`config.mk`:
```
export PLATFORM = ihp-sg13g2
export DESIGN_NAME = sd_digit_packer
export DESIGN_NICKNAME = d
export VERILOG_FILES = /design/src/rtl/sd_digit_packer_pkg.sv /design/src/rtl/sd_digit_sanitize.sv /design/src/rtl/sd_digit_packer.sv
export SDC_FILE = /design/constraint.sdc
export NUM_CORES = 1
export LEC_CHECK = 0
export BUFFER_PORTS_ARGS = -buffer_cell sg13g2_buf_4
export CORE_ASPECT_RATIO = 1.25
export CORE_MARGIN = 17
export CORE_UTILIZATION = 58
export DETAILED_ROUTE_END_ITERATION = 12
export GPL_TIMING_DRIVEN = 0
export PLACE_DENSITY = 0.87
export SLEW_MARGIN = 30
export SYNTH_ARGS = -nofsm -noshare
export SYNTH_HDL_FRONTEND = slang
export SYNTH_SLANG_ARGS = --single-unit
```
`constraint.sdc`:
```
create_clock -name clk -period 2.4 [get_ports clk]
set_input_delay 0.24 -clock clk [delete_from_list [all_inputs] [get_ports clk]]
set_output_delay 0.24 -clock clk [all_outputs]
set_load 0.03 [all_outputs]
```
`src/rtl/sd_digit_packer_pkg.sv`:
```
// Shared signed-digit codes and packer FSM states, used by the packer and its sanitizer.
package sd_digit_packer_pkg;

  localparam logic [1:0] SD_ZERO = 2'b00;
  localparam logic [1:0] SD_POS  = 2'b10;
  localparam logic [1:0] SD_NEG  = 2'b01;
  localparam logic [1:0] SD_ILL  = 2'b11;

  typedef enum logic {
    ST_COLLECT = 1'b0,
    ST_HOLD    = 1'b1
  } state_t;

endpackage

```
`src/rtl/sd_digit_sanitize.sv`:
```
// Combinational illegal signed-digit detector: flags code 11 and substitutes a zero digit.
module sd_digit_sanitize
  import sd_digit_packer_pkg::*;
(
  input  logic [1:0] i_digit,
  output logic [1:0] o_digit,
  output logic       o_illegal
);

  always_comb begin
    o_digit   = SD_ZERO;
    o_illegal = 1'b0;
    case (i_digit)
      SD_POS, SD_NEG: o_digit   = i_digit;
      SD_ILL:         o_illegal = 1'b1;
      default:        o_digit   = SD_ZERO;
    endcase
  end

endmodule

```
`src/rtl/sd_digit_packer.sv`:
```
// Packs W MSD-first signed digits into one 2W-bit CSD word behind a valid/ready handshake.
// Optional illegal-digit checking is enabled by defining SD_PACK_ERRCHK_EN.
module sd_digit_packer
  import sd_digit_packer_pkg::*;
#(
  parameter int W  = 73,
  parameter int CW = 7
) (
  input  logic           clk,
  input  logic           rst,
  input  logic           abort,
  input  logic           in_valid,
  output logic           in_ready,
  input  logic [1:0]     in_digit,
  output logic           out_valid,
  input  logic           out_ready,
  output logic [2*W-1:0] out_x_csd,
  output logic           err
);

  state_t         r_state, w_state_next;
  logic [CW-1:0]  r_cnt, w_cnt_next;
  logic [2*W-1:0] r_shreg, w_shreg_next;
  logic           r_live;
  logic           w_accept;
  logic [1:0]     w_digit;

  // r_live keeps in_ready low while in reset and for the first cycle out of it
  assign in_ready  = r_live && (r_state == ST_COLLECT);
  assign out_valid = (r_state == ST_HOLD);
  assign out_x_csd = r_shreg;
  assign w_accept  = in_valid && in_ready;

`ifdef SD_PACK_ERRCHK_EN
  logic w_illegal;
  logic r_err;

  sd_digit_sanitize u_sanitize (
    .i_digit   (in_digit),
    .o_digit   (w_digit),
    .o_illegal (w_illegal)
  );

  always_ff @(posedge clk) begin
    if (rst) begin
      r_err <= 1'b0;
    end else if (w_accept && w_illegal && !abort) begin
      r_err <= 1'b1;
    end
  end

  assign err = r_err;
`else
  assign w_digit = in_digit;
  assign err     = 1'b0;
`endif

  always_ff @(posedge clk) begin
    if (rst) begin
      r_state <= ST_COLLECT;
      r_cnt   <= '0;
      r_shreg <= '0;
      r_live  <= 1'b0;
    end else begin
      r_state <= w_state_next;
      r_cnt   <= w_cnt_next;
      r_shreg <= w_shreg_next;
      r_live  <= 1'b1;
    end
  end

  // abort takes priority over both a digit accept and an output handshake
  always_comb begin
    w_state_next = r_state;
    w_cnt_next   = r_cnt;
    w_shreg_next = r_shreg;
    if (abort) begin
      w_state_next = ST_COLLECT;
      w_cnt_next   = '0;
      w_shreg_next = '0;
    end else begin
      case (r_state)
        ST_COLLECT: begin
          if (w_accept) begin
            w_shreg_next = {r_shreg[2*W-3:0], w_digit};
            if (r_cnt == CW'(W - 1)) begin
              w_state_next = ST_HOLD;
              w_cnt_next   = '0;
            end else begin
              w_cnt_next = r_cnt + 1'b1;
            end
          end
        end
        ST_HOLD: begin
          if (out_ready) begin
            w_state_next = ST_COLLECT;
            w_shreg_next = '0;
          end
        end
        default: begin
          w_state_next = ST_COLLECT;
        end
      endcase
    end
  end

endmodule

```
After elaboration in Yosys (flattened, before gate mapping)
Index checks and enable logic that the tools add are counted.
Word-level totals
  input bits: 7
  output and inout bits: 149
  flip-flop bits (word level): 155
  logic and storage cells: 23
Operators by class
  equality and inequality tests: 3
  reduce and logical (&&, ||, !) cells: 5
  add/sub/neg operators: 1
  mux-type cells: 9
  bitwise logic cells: 1
Operators with widths (count)
  146-bit 2-to-1 mux: 2
  146-bit one-hot mux with 2 select lines: 1
  7-bit by 1-bit adder with 7-bit output, second input constant: 1
  7-bit equality test, second input constant: 1
  7-bit 2-to-1 mux: 1
  1-bit 2-to-1 mux: 4
  2-bit != test, second input constant: 2
  2-bit AND reduction: 2
  1-bit logical AND: 2
  1-bit one-hot mux with 2 select lines: 1
  2-bit OR reduction: 1
  1-bit NOT: 1

Logic depth before layout (Yosys ltp)
  depth after elaboration: 5
  gate-level depth with buffers: 7
  gate-level depth less buffers: 4

Worst setup path before layout
OpenSTA, ideal clock, no wires.
  kind: flip-flop to flip-flop
  from: register r_state, in the netlist out_valid
  to: register r_shreg[100], in the netlist out_x_csd[100]
  buffers on the path: 3
  arrival: 952 ps
  setup time: 123 ps
  stages on the path, launching flop included: 8
  slack: 1325 ps
  path through: dfrbpq_1 nor2b_2 and2_1 buf_4 buf_8 buf_8 a22oi_1 nor2_1
On the way
  cells in the longest elaborated chain, start to end: 5
  elaborated cells on any way between the ends: 7
Ends and longest elaborated chain
  from (decl): line sd_digit_packer.sv:21  | state_t r_state, w_state_next;
  from (signal assigned): line sd_digit_packer.sv:65  | r_state <= w_state_next;
  1-bit NOT (no line)
  1-bit logical AND: line sd_digit_packer.sv:29  | assign in_ready = r_live && (r_state == ST_COLLECT);
  net in_ready: line sd_digit_packer.sv:13  | output logic in_ready,
  1-bit logical AND: line sd_digit_packer.sv:32  | assign w_accept = in_valid && in_ready;
  2-bit != test (no line)
  2-bit AND reduction (no line)
  to (signal assigned): line sd_digit_packer.sv:67  | r_shreg <= w_shreg_next;
  to (decl): line sd_digit_packer.sv:23  | logic [2*W-1:0] r_shreg, w_shreg_next;
The timed path passes the listed nets, and every way through them passes these cells.
A chain may end at the register's enable or synchronous reset.

Final worst setup path
  from: register r_live
  to: register r_shreg[6], in the netlist out_x_csd[6]
On the way
  cells in the longest elaborated chain, start to end: 4
Ends and longest elaborated chain
  from (decl): line sd_digit_packer.sv:24  | logic r_live;
  from (signal assigned): line sd_digit_packer.sv:63  | r_live <= 1'b0;
  from (signal assigned): line sd_digit_packer.sv:68  | r_live <= 1'b1;
  1-bit logical AND: line sd_digit_packer.sv:29
  1-bit logical AND: line sd_digit_packer.sv:32
  2-bit != test (no line)
  2-bit AND reduction (no line)
No other way between the ends.

==> out/results.md <==
- **total of buffers placed on input and output ports** 154
- **Total Power Consumption** 6.56 mW
- **share of post-route cells with drive strength above 1** 25.1%
- **DRC violations left** 0
- **setup repair after global routing missed its margin** no
- **Syn. warnings** 1
- **count of fill cells added during filler insertion** 590
- **GR Metal2 Demand/Resource** 31.4%
- **Placed Instances** 895
- **detailed-route wire length** 25800 um
- **horizontal extent of the die** 160 um
- **leading post-synthesis cells by cell area** sg13g2_dfrbpq_1, sg13g2_a22oi_1, sg13g2_nor2_1, sg13g2_buf_8, sg13g2_buf_1
- **dpl hpwl** 18500 um
- **Arr. time, crit path** 1.84 ns
- **Netlist cell types** 26
- **final hold viol count** 0
- **count of TritonRoute iterations in the first routing pass** 4
- **count of pins over their slew limit** 0
- **global-route wire length before repair** 39800 um
- **Clock transition at path regs** 0.03 ns
- **actual transition at the worst max-transition pin** 0.385 ns
- **Antenna Cells** 0
- **commonest register cell after synthesis** sg13g2_dfrbpq_1
- **area of the multi-input gates** 3010 um2
- **remaining antenna violation count** 0
- **clock tree from TritonCTS** built
- **top cell types by occurrence after synthesis** sg13g2_dfrbpq_1, sg13g2_nor2_1, sg13g2_a22oi_1
- **layer carrying the most global-route usage** Metal2
- **relative slew slack** 84.6%
- **crit end category** flip-flop
- **peak supply drop** 4.02 mV
- **Starting Density** 59.2%
- **Metal2 routed wirelength after detailed routing** 14900 um
- **io pins** 156
- **Routed Metal3 length** 10200 um
- **cell count after synthesis** 539
- **netlist area before placement** 11500 um2
- **Routed Metal4 length** 791 um
- **Setup Viol. Count Final** 0
- **library cell occupying the most area in the post-synthesis netlist** sg13g2_dfrbpq_1
- **largest fanout of any net on the critical path** 8
- **area growth from synthesis to layout** 45.5%
- **number of global-route vias before repair** 5564
- **timing-limited maximum frequency** 0.618 GHz
- **class of the most critical hold timing path** in2reg
- **outcome** complete, but fails checks
- **nets** 954
- **MaxCap Viol Count** 0
- **H-tree Lvls** 5
- **Tapcells** 0
- **Overall Global Routing Usage** 11.3%
- **weighted congestion at the end of routability-driven global placement** 0.558
- **Finished Layout Cells** 950
- **total clock sinks** 155
- **min cycle time layout** 1.62 ns
- **Final Util** 86.2%
- **Final period util** 67.4%
- **minimum setup slack after placement** 0.784 ns
- **area enclosed by the die boundary** 30700 um2
- **Num CTS Buffers** 49
- **Vias** 5407
- **max-fanout violation count** 1
- **number of setup buffers added after CTS** 0
- **Iter 0 DRT Violations** 295
- **Metal4 GRT Util** 0.373%
- **classification of the worst setup path** reg2reg
- **failing checks** max-fanout violations
- **Routed WL per cell** 27.2 um
- **smallest setup slack after layout** 0.783 ns
- **Setup Total Neg Slack** 0 ns
- **required time of the critical path** 2.63 ns
- **Power per Cell Area** 391 nW/um2
- **die height** 192 um
- **type of origin of the critical path** flip-flop
- **Seq/Total Area, Yosys** 65.8%
- **initial antenna violation count** 0
- **standard-cell row count** 41
- **leakage power figure** 341 nW
- **skew final** 0.00946 ns
- **pin count of the biggest net entering global routing** 17
- **Skew-Pair Late Insertion Delay** 0.36 ns
- **most frequent cell after synthesis** sg13g2_dfrbpq_1
- **Metal3 Resource Use GR** 15.5%
- **Sequential Area** 7590 um2
- **core area** 19500 um2
- **total of flip-flops plus latches after synthesis** 155
- **maximum number of buffers from clock root to sink** 3
- **sum of overflow across all layers after global routing** 0
- **post-synthesis area per instance** 21.4 um2
- **detail-routed via count per cell** 5.69
- **clock root cell** sg13g2_buf_8
- **share of the synthesized area in the top cell type** 65.8%
metrics by stage:
step                      cell area (um2)  hold WS, ns
after floorplan                     12700        0.291
after global placement              14900        0.299
after detailed placement            15200        0.304
after CTS                           16800      0.00527
after global routing                16800       0.0875
final                               16800       0.0902
routing by layer:
layer / part of all wire [%] / vias to the layer above
Metal5: 0.046 / -
Metal4: 3.1 / 2
Metal3: 39 / 135
Metal2: 57 / 2538
Metal1: - / 2732
sequential cells by signal (all words and copies together), names as in the netlist:
signal and count:
r_live 1, r_cnt 7, out_valid 1, out_x_csd 146
layout by cell type, fill, tap and decap left out, types with 2 or more instances in the layout:
cell / n
sg13g2_nor3_1: 2
sg13g2_buf_1: 66
sg13g2_xnor2_1: 6
sg13g2_buf_8: 62
sg13g2_nand2b_1: 2
sg13g2_nor2_1: 154
sg13g2_dfrbpq_1: 155
sg13g2_or2_1: 2
sg13g2_nor4_1: 2
sg13g2_buf_4: 157
sg13g2_buf_16: 17
sg13g2_a22oi_1: 147
sg13g2_tiehi: 155
sg13g2_nand2_1: 3
sg13g2_inv_1: 8
critical path, cell delays in order (launching register included):
cell and delay [ns]:
sg13g2_dfrbpq_1 0.19, sg13g2_nor2b_2 0.15, sg13g2_and2_1 0.11, sg13g2_buf_4 0.10, sg13g2_buf_16 0.08, sg13g2_buf_1 0.31, sg13g2_buf_8 0.17, sg13g2_buf_1 0.17
sg13g2_a22oi_1 0.12, sg13g2_nor2_1 0.09
path summary, 6_finish.rpt:
path | start | to | slack, ns | cells past startpoint
max | r_live | out_x_csd[6] | 0.78 | 9
max reg2reg | r_live | out_x_csd[6] | 0.78 | 9
min | in_digit[0] | out_x_csd[0] | 0.09 | 3
min reg2reg | out_x_csd[145] | out_x_csd[145] | 0.31 | 2
power breakdown:
| group | switching, mW | internal (mW) |
|---|---|---|
| clock network | 0.876 | 1.98 |
| logic | 0.129 | 0.0779 |
| registers | 0.00118 | 3.50 |
final cells by class:
class,count,share of cell area (%)
Clock inverter,5,0.162
Inverter,3,0.0972
Multi-Input combinational cell,327,17.9
Buffer,52,5.43
Timing Repair Buffer,203,15.5
Tie cell,156,6.74
Clock buffer,49,8.96
Sequential cell,155,45.2
kinds of logic (layout without fill, tap and decap cells):
group | Yosys count | count (layout) | share of synthesized area (%)
AOI/OAI and AO/OA | 148 | 148 | 13.9
xor gates and xnor gates | 7 | 7 | 0.881
DFF | 155 | 155 | 65.8
other | 2 | 156 | 0.126
buffers and inverters | 55 | 312 | 8.05
and+or+nand+nor | 172 | 172 | 11.2
what timing repair did:
action                                 in CTS  in global routing
gates resized for setup                     0                  0
hold buffers                                0                  1
endpoints found under the hold margin       0                  1
setup endpoints to repair                   0                  0
Power figures use the tool's default switching activity.
